$ cat src/rtl/jk_bank_arbiter_pkg.sv
// Shared types, command encodings and helpers for the JK bank arbiter.
package jk_bank_arbiter_pkg;

  localparam logic [1:0] JK_HOLD   = 2'b00;
  localparam logic [1:0] JK_RESET  = 2'b01;
  localparam logic [1:0] JK_SET    = 2'b10;
  localparam logic [1:0] JK_TOGGLE = 2'b11;

  typedef enum logic {
    ARB,
    LOCKED
  } arb_state_t;

  function automatic int wrap_add(int a, int b, int n);
    int s;
    s = a + b;
    return (s >= n) ? s - n : s;
  endfunction

endpackage

$ cat src/rtl/jk_bank_arbiter_if.sv
// Requester-side bundle for the JK bank arbiter.
// lock/locked exist only when JK_ARB_LOCK_EN is defined.
interface jk_bank_arbiter_if #(
  parameter int NREQ  = 4,
  parameter int WIDTH = 8,
  parameter int SELW  = $clog2(WIDTH)
);

  logic [NREQ-1:0]      req;
  logic [2*NREQ-1:0]    jk;
  logic [SELW*NREQ-1:0] sel;
  logic [NREQ-1:0]      gnt;
  logic [WIDTH-1:0]     q;
`ifdef JK_ARB_LOCK_EN
  logic [NREQ-1:0]      lock;
  logic                 locked;
`endif

  modport master (
    output req,
    output jk,
    output sel,
`ifdef JK_ARB_LOCK_EN
    output lock,
    input  locked,
`endif
    input  gnt,
    input  q
  );

  modport slave (
    input  req,
    input  jk,
    input  sel,
`ifdef JK_ARB_LOCK_EN
    input  lock,
    output locked,
`endif
    output gnt,
    output q
  );

endinterface

$ cat src/rtl/jk_rr_arbiter.sv
// Round-robin grant search from ptr, or forced grant to a lock owner.
module jk_rr_arbiter
  import jk_bank_arbiter_pkg::*;
#(
  parameter int NREQ = 4,
  parameter int PW   = $clog2(NREQ)
) (
  input  logic [NREQ-1:0] req_i,
  input  logic [PW-1:0]   ptr_i,
  input  logic            force_i,
  input  logic [PW-1:0]   owner_i,
  output logic [NREQ-1:0] gnt_o,
  output logic [PW-1:0]   win_o
);

  always_comb begin
    logic found;
    int   idx;
    gnt_o = '0;
    win_o = '0;
    found = 1'b0;
    idx   = 0;
    if (force_i) begin
      if (req_i[owner_i]) begin
        gnt_o[owner_i] = 1'b1;
        win_o          = owner_i;
      end
    end else begin
      for (int k = 0; k < NREQ; k++) begin
        idx = wrap_add(int'(ptr_i), k, NREQ);
        if (!found && req_i[idx]) begin
          found      = 1'b1;
          gnt_o[idx] = 1'b1;
          win_o      = PW'(idx);
        end
      end
    end
  end

endmodule

$ cat src/rtl/jk_bank_arbiter.sv
// Round-robin shared JK flip-flop bank, one bit command per cycle.
// Optional owner lock FSM enabled by JK_ARB_LOCK_EN.
module jk_bank_arbiter
  import jk_bank_arbiter_pkg::*;
#(
  parameter int NREQ  = 4,
  parameter int WIDTH = 8,
  parameter int SELW  = $clog2(WIDTH)
) (
  input  logic              clock,
  input  logic              clear,
  jk_bank_arbiter_if.slave  bus
);

  localparam int PW = $clog2(NREQ);

  logic [PW-1:0]    ptr_q, ptr_d;
  logic [WIDTH-1:0] q_q, q_d;
  logic [NREQ-1:0]  gnt;
  logic [PW-1:0]    win;
  logic [PW-1:0]    owner;
  logic             force_lk;
  logic             rel;
  logic             xfer;
  logic [1:0]       jk_w;
  logic [SELW-1:0]  sel_w;

  jk_rr_arbiter #(
    .NREQ (NREQ),
    .PW   (PW)
  ) u_arb (
    .req_i   (bus.req),
    .ptr_i   (ptr_q),
    .force_i (force_lk),
    .owner_i (owner),
    .gnt_o   (gnt),
    .win_o   (win)
  );

  assign bus.gnt = gnt;
  assign bus.q   = q_q;
  assign xfer    = |gnt;
  assign jk_w    = bus.jk[2*int'(win) +: 2];
  assign sel_w   = bus.sel[SELW*int'(win) +: SELW];

`ifdef JK_ARB_LOCK_EN
  arb_state_t    state_q, state_d;
  logic [PW-1:0] owner_q, owner_d;

  always_ff @(posedge clock) begin
    if (clear) begin
      state_q <= ARB;
      owner_q <= '0;
    end else begin
      state_q <= state_d;
      owner_q <= owner_d;
    end
  end

  always_comb begin
    state_d = state_q;
    owner_d = owner_q;
    rel     = 1'b0;
    unique case (state_q)
      ARB: begin
        if (xfer && bus.lock[win]) begin
          state_d = LOCKED;
          owner_d = win;
        end
      end
      LOCKED: begin
        // Dropping req releases too, even without a transfer
        if (!bus.req[owner_q] ||
            (xfer && !bus.lock[owner_q])) begin
          state_d = ARB;
          rel     = 1'b1;
        end
      end
      default: ;
    endcase
  end

  always_comb begin
    force_lk   = (state_q == LOCKED);
    owner      = owner_q;
    bus.locked = (state_q == LOCKED);
  end
`else
  assign force_lk = 1'b0;
  assign owner    = '0;
  assign rel      = 1'b0;
`endif

  always_comb begin
    ptr_d = ptr_q;
    if (xfer)
      ptr_d = PW'(wrap_add(int'(win), 1, NREQ));
    if (rel)
      ptr_d = PW'(wrap_add(int'(owner), 1, NREQ));
  end

  always_comb begin
    q_d = q_q;
    if (xfer && int'(sel_w) < WIDTH) begin
      unique case (jk_w)
        JK_SET:    q_d[sel_w] = 1'b1;
        JK_RESET:  q_d[sel_w] = 1'b0;
        JK_TOGGLE: q_d[sel_w] = ~q_q[sel_w];
        default:   ;
      endcase
    end
  end

  always_ff @(posedge clock) begin
    if (clear) begin
      q_q   <= '0;
      ptr_q <= '0;
    end else begin
      q_q   <= q_d;
      ptr_q <= ptr_d;
    end
  end

endmodule

$ cat src/flat_wrapper.sv
// flat-port wrapper written by rule: the top's interface ports become plain ports
module jk_bank_arbiter_flat import jk_bank_arbiter_pkg::*;
#(
  parameter int NREQ  = 4,
  parameter int WIDTH = 8,
  parameter int SELW  = $clog2(WIDTH)
)
  (clock, clear, bus_req, bus_jk, bus_sel, bus_gnt, bus_q);
  jk_bank_arbiter_if #(.NREQ(NREQ), .WIDTH(WIDTH), .SELW(SELW)) bus_i ();
  input  logic clock;
  input  logic clear;
  input wire logic [$bits(bus_i.req)-1:0] bus_req;
  input wire logic [$bits(bus_i.jk)-1:0] bus_jk;
  input wire logic [$bits(bus_i.sel)-1:0] bus_sel;
  output wire logic [$bits(bus_i.gnt)-1:0] bus_gnt;
  output wire logic [$bits(bus_i.q)-1:0] bus_q;
  assign bus_i.req = bus_req;
  assign bus_i.jk = bus_jk;
  assign bus_i.sel = bus_sel;
  assign bus_gnt = bus_i.gnt;
  assign bus_q = bus_i.q;
  jk_bank_arbiter #(.NREQ(NREQ), .WIDTH(WIDTH), .SELW(SELW)) u_core (.clock(clock), .clear(clear), .bus(bus_i));
endmodule
$ cat config.mk
export PLATFORM = asap7
export DESIGN_NAME = jk_bank_arbiter_flat
export DESIGN_NICKNAME = d
export VERILOG_FILES = /design/src/rtl/jk_bank_arbiter_pkg.sv /design/src/rtl/jk_bank_arbiter_if.sv /design/src/rtl/jk_rr_arbiter.sv /design/src/rtl/jk_bank_arbiter.sv /design/src/flat_wrapper.sv
export SDC_FILE = /design/constraint.sdc
export NUM_CORES = 1
export LEC_CHECK = 0
export BUFFER_PORTS_ARGS = -buffer_cell BUFx4_ASAP7_75t_R
export CAP_MARGIN = 20
export CORE_MARGIN = 2.5
export CORE_UTILIZATION = 50
export CORNER = WC
export CTS_CLUSTER_SIZE = 10
export DETAILED_ROUTE_END_ITERATION = 16
export PLACE_DENSITY = 0.76
export SKIP_LAST_GASP = 1
export SLEW_MARGIN = 20
export SYNTH_ARGS = -nofsm -noshare
export SYNTH_HDL_FRONTEND = slang
export SYNTH_SLANG_ARGS = --single-unit
$ cat constraint.sdc
# times in ps, capacitances in fF
create_clock -name clock -period 1710 [get_ports clock]
set_input_delay 513 -clock clock [delete_from_list [all_inputs] [get_ports clock]]
set_output_delay 513 -clock clock [all_outputs]
set_load 1 [all_outputs]
==> out/results.tsv, run 1 <==
metric	value	unit
worst_slew_pin_slew	219	ps
yosysSeqAreaShare	15.0	%
cts_root_buffer	BUFx2	
yosysTopAreaCellShare	15.0	%
gr-total-overflow	0	
remaining_drc_errors	0	
critPathArrivalTime	859	ps
cts_tree	built	
wl_m4	51	um
grt_pass1_vias	1436	
cp-start-kind	input pin	
initial_utilization	53.1	%
cts_resized	0	
cp_data_required_time	1197	ps
critPathTopFamily	buffers and inverters	
power_density	1730	nW/um2
grt_pass1_wl	695	um
dr.pass1.iters	2	
areaGrowthSynthToFinish	16.9	%
die_area	126	um2
hpwl	376	um
cp_cell_sequence	BUFx4, INVx1, AO221x1, OAI21x1, BUFx2, NAND2x1, INVx1, BUFx4	
wl_m3	213	um
fin_crit_sh	80.2	%
htree_num_levels	1	
status	finished, final reports clean	
drt_wl_total	440	um
max_freq	729	MHz
layout-drive-gt1-share	50.3	%
synth_area_per_cell	0.130	um2
gp_congestion	0.489	
ys_ff_latch	10	
use_m4	2.50	%
clk_pin_slew	33	ps
synth_area_leaders	DFFHQNx1 15%, OA211x2 9.6%, AOI211x1 9.0%, AO211x2 8.4%, NOR3x1 6.6%	
postSynthNetCount	176	
busiest_layer	M3	
crit_type	input pin to output port	
clock_skew	3.71	ps
synth_flop_cell	DFFHQNx1	
yosys.area.top_type	DFFHQNx1	
drt_iter0_drc	76	
syn_inst	150	
final_common_cell	BUFx4	
cts_setup_buffers	0	
vias	1541	
crit_slowest_cell	BUFx2	
syn_area	19.4	um2
die_x	11.2	um
endpoint_kind	output port	
wl_m2	142	um
rsz0062_at_grt	false	
hold_buffers	0	
nets	202	
synthArstFlopShare	0	%
viasPerCell	7.04	
synth_warnings	1	
use_m2	7.45	%
max_stage_delay	79	ps
synth.distinct_cells	30	
num-fill-cells	190	
finalSetupTns	0	ps
diodes	0	
wire_per_inst	2.01	um
final_core_utilization	62.1	%
finalHoldViolCount	0	
peakVddDrop	0.000466	V
num_rows	22	
critPathBufInv	5	
antenna_left	0	
grt_max_degree	22	
core_region_area	36.6	um2
max_cap_violations	0	
gr-usage-all-layers	4.24	%
holdCritPathClass	register to register	
power_leakage	268	nW
cp_max_fo	21	
cts_buffer_depth	2	
use_m3	8.53	%
maxSlewHeadroom	31.6	%
slew_violations	0	
setup_violations	0	
final_cell_mix	37 x BUFx4, 16 x OA211x2, 15 x INVx1, 11 x AO21x1	
post-route-min-period	1372	ps
cts_buffers	3	
die_h	11.2	um
portBuffers	37	
clock_latency	60	ps
cts.sinks	10	
io_pins	38	
-- through the flow --
step | hold slack [ps] | cell area, um2 | power [mW] | std cells | setup slack (ps)
floorplan | 143 | 19.4 | 0.0337 | 150 | 471
global placement | 124 | 22.4 | 0.0348 | 215 | 349
detailed placement | 124 | 22.4 | 0.0353 | 215 | 341
CTS | 125 | 22.7 | 0.0393 | 219 | 339
global route | 129 | 22.7 | 0.0408 | 219 | 326
finish | 124 | 22.7 | 0.0393 | 219 | 338
-- area by class of cell --
type	count	area, um2	area share, %
clock buffer	4	0.335	1.48
inverter	15	0.656	2.89
multi-input combinational	108	13.7	60.2
sequential	10	2.92	12.8
tap	44	1.28	5.65
timing repair buffer	38	3.85	16.9
-- path summary, 6_finish.rpt --
path | startpoint | to | slack (ps) | cells after the start
setup / recovery | bus_req[1] | bus_gnt[3] | 338 | 8
hold / removal | u_core.bus.q[2]$_SDFFE_PP0P_ | u_core.bus.q[2]$_SDFFE_PP0P_ | 124 | 2
setup reg to reg | u_core.ptr_q[1]$_SDFFE_PP0P_ | u_core.bus.q[7]$_SDFFE_PP0P_ | 965 | 9
hold reg to reg | u_core.bus.q[2]$_SDFFE_PP0P_ | u_core.bus.q[2]$_SDFFE_PP0P_ | 124 | 2
-- per-layer routing --
| layer | share of wire, % | vias to the layer above |
|---|---|---|
| M7 | 0 | - |
| M6 | 0 | 0 |
| M5 | 7.3 | 0 |
| M4 | 12 | 24 |
| M3 | 48 | 79 |
| M2 | 32 | 830 |
| M1 | - | 608 |
-- report_power, final --
part           internal, mW  switching [mW]  total (mW)
logic                0.0124          0.0136      0.0263
clock network       0.00223         0.00204     0.00427
registers           0.00739         0.00127     0.00869
total                0.0220          0.0170      0.0393
-- worst register-to-register path, stage delays in order (launching register included) --
cell      delay, ps
DFFHQNx1        126
OAI21x1          32
AO221x1          80
OAI21x1          21
BUFx2            90
AOI211x1        148
OR3x1           114
OR2x2            58
OAI21x1          18
OA211x2          43
-- synthesized netlist by cell type (2+ instances only) --
cell type  instances
OA211x2           16
BUFx6f             7
OR2x2              4
DFFHQNx1          10
AO211x2            7
AO21x1            11
OR3x1              9
NAND2x1            3
BUFx3              4
BUFx2              4
OA21x2             6
AOI211x1          10
INVx1             15
AO21x2             3
NOR2x1             6
BUFx12f            2
OA31x2             4
NOR3x1             8
OAI21x1            9
AND2x2             2
-- state kept, by name, indices dropped and copies added, names as in the netlist --
register and cells:
u_core.ptr_q 2, u_core.bus.q 8
-- cell families after synthesis --
logic type      Yosys count  share of synthesized area, %
buf+inv                  32                          14.6
flops                    10                          15.0
simple gates             36                          19.5
compound gates           72                          50.9
Power figures use the tool's default switching activity.
==> run 2: changes to the inputs <==
- CORE_UTILIZATION: 50 -> 49
- PLACE_DENSITY: 0.76 -> 0.78
- clock period: 1710 -> 1200 ps (I/O delays scaled with it)
==> run 2 against run 1 <==
Against the previous run:
- cell count stayed put
- utilization is 0.54 points lower
- total power grew 42%
- clock skew grew 0.68 ps
- global-route usage about the same
- largest cell class unchanged
==> out/results.tsv, run 2 (synthesis gave the netlist of run 1 again) <==
metric	value	unit
grt_pass1_vias	1451	
peakVddDrop	0.000568	V
switchingPower	0.0240	mW
cp-start-kind	input pin	
critPathArrivalTime	644	ps
switching_share	43.1	%
holdPathStages	2	
clock_latency	59	ps
dr.pass1.iters	2	
crit_slowest_cell	OAI21x1	
gr-usage-all-layers	4.27	%
cts_resized	0	
maxSlewHeadroom	37.2	%
diodes	0	
final_cell_mix	37 x BUFx4, 16 x OA211x2, 15 x INVx1, 11 x AO21x1	
finalHoldViolCount	0	
clock_skew	4.39	ps
remaining_drc_errors	0	
initial_utilization	52.7	%
status	finished, final reports clean	
rr_worst_depth	9	
power_density	2450	nW/um2
gp_congestion	0.505	
slew_violations	0	
htree_num_levels	1	
min-delay-start	u_core.bus.q[2]$_SDFFE_PP0P_	
gr-total-overflow	0	
finalSetupTns	0	ps
cp_common_cell	BUFx4	
cp_cell_sequence	BUFx4, INVx1, OA211x2, OAI21x1, NOR2x1, BUFx4	
holdCritPathClass	register to register	
core_region_area	36.9	um2
cts_setup_buffers	0	
cp_max_fo	10	
portBuffers	37	
pwr-share-comb	66.9	%
clock_power_share	10.7	%
vias	1509	
io_pins	38	
nets	202	
cts_root_buffer	BUFx2	
final_common_cell	BUFx4	
internal_power	0.0314	mW
worst_slew_pin_slew	201	ps
wl_m3	211	um
crit_type	input pin to output port	
cts_buffers	3	
cts_tree	built	
drt_wl_total	443	um
reg2reg_from	u_core.ptr_q[1]$_SDFFE_PP0P_	
viasPerCell	6.89	
hpwl	383	um
pwr-share-seq	22.4	%
die_area	128	um2
post-route-min-period	1004	ps
drt_iter0_drc	35	
max_freq	996	MHz
power.total	0.0556	mW
hold_buffers	0	
antenna_left	0	
wl_m2	140	um
setup_violations	0	
num_rows	22	
critPathLaunch	bus_req[1]	
max_stage_delay	74	ps
layout-drive-gt1-share	50.3	%
cts_buffer_depth	2	
grt_max_degree	19	
endpoint_kind	output port	
max_cap_violations	0	
die_h	11.3	um
grt_pass1_wl	690	um
num-fill-cells	210	
clk_pin_slew	33	ps
die_x	11.3	um
wl_m4	55	um
cp_data_required_time	840	ps
fin_crit_sh	83.7	%
largest_reg_flops	8	
power_leakage	268	nW
areaGrowthSynthToFinish	16.9	%
rsz0062_at_grt	false	
cts.sinks	10	
wire_per_inst	2.02	um
-- run 2: cell counts in the layout (fill, tap and decap cells not counted) --
No cell type changed its count.
-- run 2: power groups by stage --
| stage | registers, mW | clock network (mW) | logic (mW) |
|---|---|---|---|
| 6_report | 0.0124 | 0.00597 | 0.0372 |
| 5_1_grt | 0.0126 | 0.00631 | 0.0392 |
| 3_5_place_dp | 0.0127 | 0 | 0.0374 |
| 2_1_floorplan | 0.0121 | 0 | 0.0358 |
| 4_1_cts | 0.0124 | 0.00600 | 0.0375 |
| 3_3_place_gp | 0.0127 | 0 | 0.0369 |
-- run 2: final cells by class --
type	instances	area, um2	area share [%]
Sequential cell	10	2.92	12.8
Multi-Input combinational cell	108	13.7	60.2
Clock buffer	4	0.335	1.48
Inverter	15	0.656	2.89
Tap cell	44	1.28	5.65
Timing Repair Buffer	38	3.85	16.9
-- run 2: path summary, 6_finish.rpt --
| kind | endpoint | slack, ps |
|---|---|---|
| min reg2reg | u_core.bus.q[2]$_SDFFE_PP0P_ | 126 |
| max | bus_gnt[2] | 196 |
| max reg2reg | u_core.bus.q[3]$_SDFFE_PP0P_ | 458 |
| min | u_core.bus.q[2]$_SDFFE_PP0P_ | 126 |
-- run 2: routing by layer --
metal | GRT usage, % | vias up | part of all wire (%)
M6 | 0 | 0 | 0
M7 | 0 | - | 0
M5 | 1.61 | 0 | 7.9
M1 | - | 608 | -
M4 | 2.95 | 28 | 12
M2 | 7.73 | 789 | 32
M3 | 8.56 | 84 | 48
-- run 2: stage by stage --
stage / utilization, % / hold slack [ps] / cells / worst slack, ps / cell area (um2)
after floorplan: - / 143 / 150 / 267 / 19.4
after CTS: 61.6 / 126 / 219 / 196 / 22.7
after global placement: 60.7 / 124 / 215 / 200 / 22.4
after global routing: 61.6 / 130 / 219 / 183 / 22.7
final: 61.6 / 126 / 219 / 196 / 22.7
after detailed placement: 60.7 / 126 / 215 / 186 / 22.4
-- run 2: worst max-delay path: cells and delay by family --
family                 cells  cell delay, ps
AOI/OAI and AO/OA          2             136
buffers and inverters      3             102
and+or+nand+nor            1              45
==> run 3: changes to the inputs <==
- CORE_UTILIZATION: 49 -> 50
- PLACE_DENSITY: 0.78 -> 0.76
- clock period: 1200 -> 985 ps (I/O delays scaled with it)
==> run 3 against run 2 <==
Against the previous run:
- global-route usage rose by 0.15 points
- routed wire length up 2.5%
- critical path depth is 1 higher
- total power up 23%
- clock skew fell by 0.21 ps
- sequential share of layout area down 0.082 points
- utilization increased by 0.94 points
- via count decreased by 0.99%
- register-to-register slack worse by 220 ps
- first-iteration DRC count down 69%
- flip-flop and latch count unchanged
- non-clock buffer count increased by 2
- critical endpoint is now bus_gnt[3]
==> out/results.tsv, run 3 (synthesis gave the netlist of run 1 again) <==
metric	value	unit
switchingPower	0.0297	mW
crit_slowest_cell	AO221x1	
cts_tree	built	
num_rows	22	
die_h	11.2	um
largest_reg_flops	8	
die_area	126	um2
wl_m2	146	um
pwr-share-seq	22.2	%
post-route-min-period	886	ps
cp_data_required_time	690	ps
peakVddDrop	0.000915	V
dpl_worst_slack	44.2	ps
clock_power_share	10.6	%
wl_m3	230	um
min-delay-start	u_core.bus.q[2]$_SDFFE_PP0P_	
areaGrowthSynthToFinish	17.6	%
dr.pass1.iters	2	
io_pins	38	
pwr-share-comb	67.2	%
max_stage_delay	74	ps
final_common_cell	BUFx4	
cp-start-kind	input pin	
grt_max_degree	15	
slew_violations	0	
power_density	2990	nW/um2
switching_share	43.4	%
initial_utilization	53.1	%
htree_num_levels	1	
core_region_area	36.6	um2
finalHoldViolCount	0	
holdCritPathClass	register to register	
critPathArrivalTime	590	ps
antenna_left	0	
remaining_drc_errors	0	
status	finished, final reports clean	
hold_buffers	0	
reg2reg_from	u_core.ptr_q[1]$_SDFFE_PP0P_	
rsz0062_at_grt	false	
cts_setup_buffers	0	
die_x	11.2	um
wl_m4	46	um
holdPathStages	2	
cts_buffers	3	
critPathBufInv	4	
hpwl	394	um
layout.cells.non_filler	221	
endpoint_kind	output port	
diodes	0	
power_leakage	270	nW
clk_pin_slew	32	ps
finalSetupTns	0	ps
cts_buffer_depth	2	
maxSlewHeadroom	35.1	%
clock_skew	4.18	ps
cp_cell_sequence	BUFx4, INVx1, AO221x1, OAI21x1, NAND2x1, INVx1, BUFx4	
clock_latency	59	ps
drt_wl_total	454	um
cp_max_fo	11	
grt_pass1_vias	1521	
crit_type	input pin to output port	
power.total	0.0684	mW
path_depth	7	
gr-usage-all-layers	4.42	%
critPathTopFamily	compound AO/OA/AOI/OAI gates	
max_cap_violations	0	
highest_layer	M5	
cts_root_buffer	BUFx2	
cts_resized	0	
dp.cells	217	
grt_pass1_wl	716	um
vias	1494	
viasPerCell	6.76	
max_freq	1130	MHz
setup_violations	0	
critPathLaunch	bus_req[1]	
nets	204	
layout-drive-gt1-share	50.8	%
gr-total-overflow	0	
rr_worst_depth	9	
portBuffers	37	
wire_per_inst	2.05	um
worst_slew_pin_slew	208	ps
final_cell_mix	37 x BUFx4, 16 x OA211x2, 15 x INVx1, 11 x AO21x1	
gp_congestion	0.483	
fin_crit_sh	89.9	%
internal_power	0.0385	mW
drt_iter0_drc	11	
timing.final.ws_setup	99.1	ps
cts.sinks	10	
[run 3: cell count changes in the layout (fill, tap and decap cells not counted), sizes merged]
cell	previous run	this run
BUF	42	44
[run 3: area by class of cell]
class,count,area [um2]
Clock buffer,4,0.335
Fill cell,208,13.7
Inverter,15,0.656
Multi-Input combinational cell,108,13.7
Sequential cell,10,2.92
Tap cell,44,1.28
Timing Repair Buffer,40,3.99
[run 3: worst paths after layout]
path	end	slack, ps
setup reg to reg	u_core.bus.q[0]$_SDFFE_PP0P_	238
hold / removal	u_core.bus.q[2]$_SDFFE_PP0P_	129
setup / recovery	bus_gnt[3]	99
hold reg to reg	u_core.bus.q[2]$_SDFFE_PP0P_	129
[run 3: metrics by stage]
stage	hold WS (ps)	instance area [um2]	util (%)
floorplan	143	19.4	-
detailed placement	128	22.5	61.6
CTS	129	22.9	62.5
finish	129	22.9	62.5
global route	134	22.9	62.5
global placement	125	22.5	61.6
[run 3: worst register-to-register path: stages, from the launching register on]
cell and delay (ps):
DFFHQNx1 125, OAI21x1 32, AO221x1 81, OAI21x1 50, BUFx2 89, AOI211x1 126, OAI21x1 106, OA31x2 73
AO21x1 25, AO21x2 24
[run 3: layer usage]
layer  GRT usage [%]  vias up
M1                 -      612
M2              7.78      771
M3              9.31       88
M4              2.15       23
M5              2.26        0
M6                 0        0
M7                 0        -
[run 3: power by group through the flow]
stage                     combinational (mW)  clock (mW)  sequential (mW)
after floorplan                       0.0436           0           0.0147
after global placement                0.0451           0           0.0155
after detailed placement              0.0460           0           0.0155
after CTS                             0.0461     0.00726           0.0152
after global routing                  0.0482     0.00757           0.0153
final                                 0.0460     0.00727           0.0152
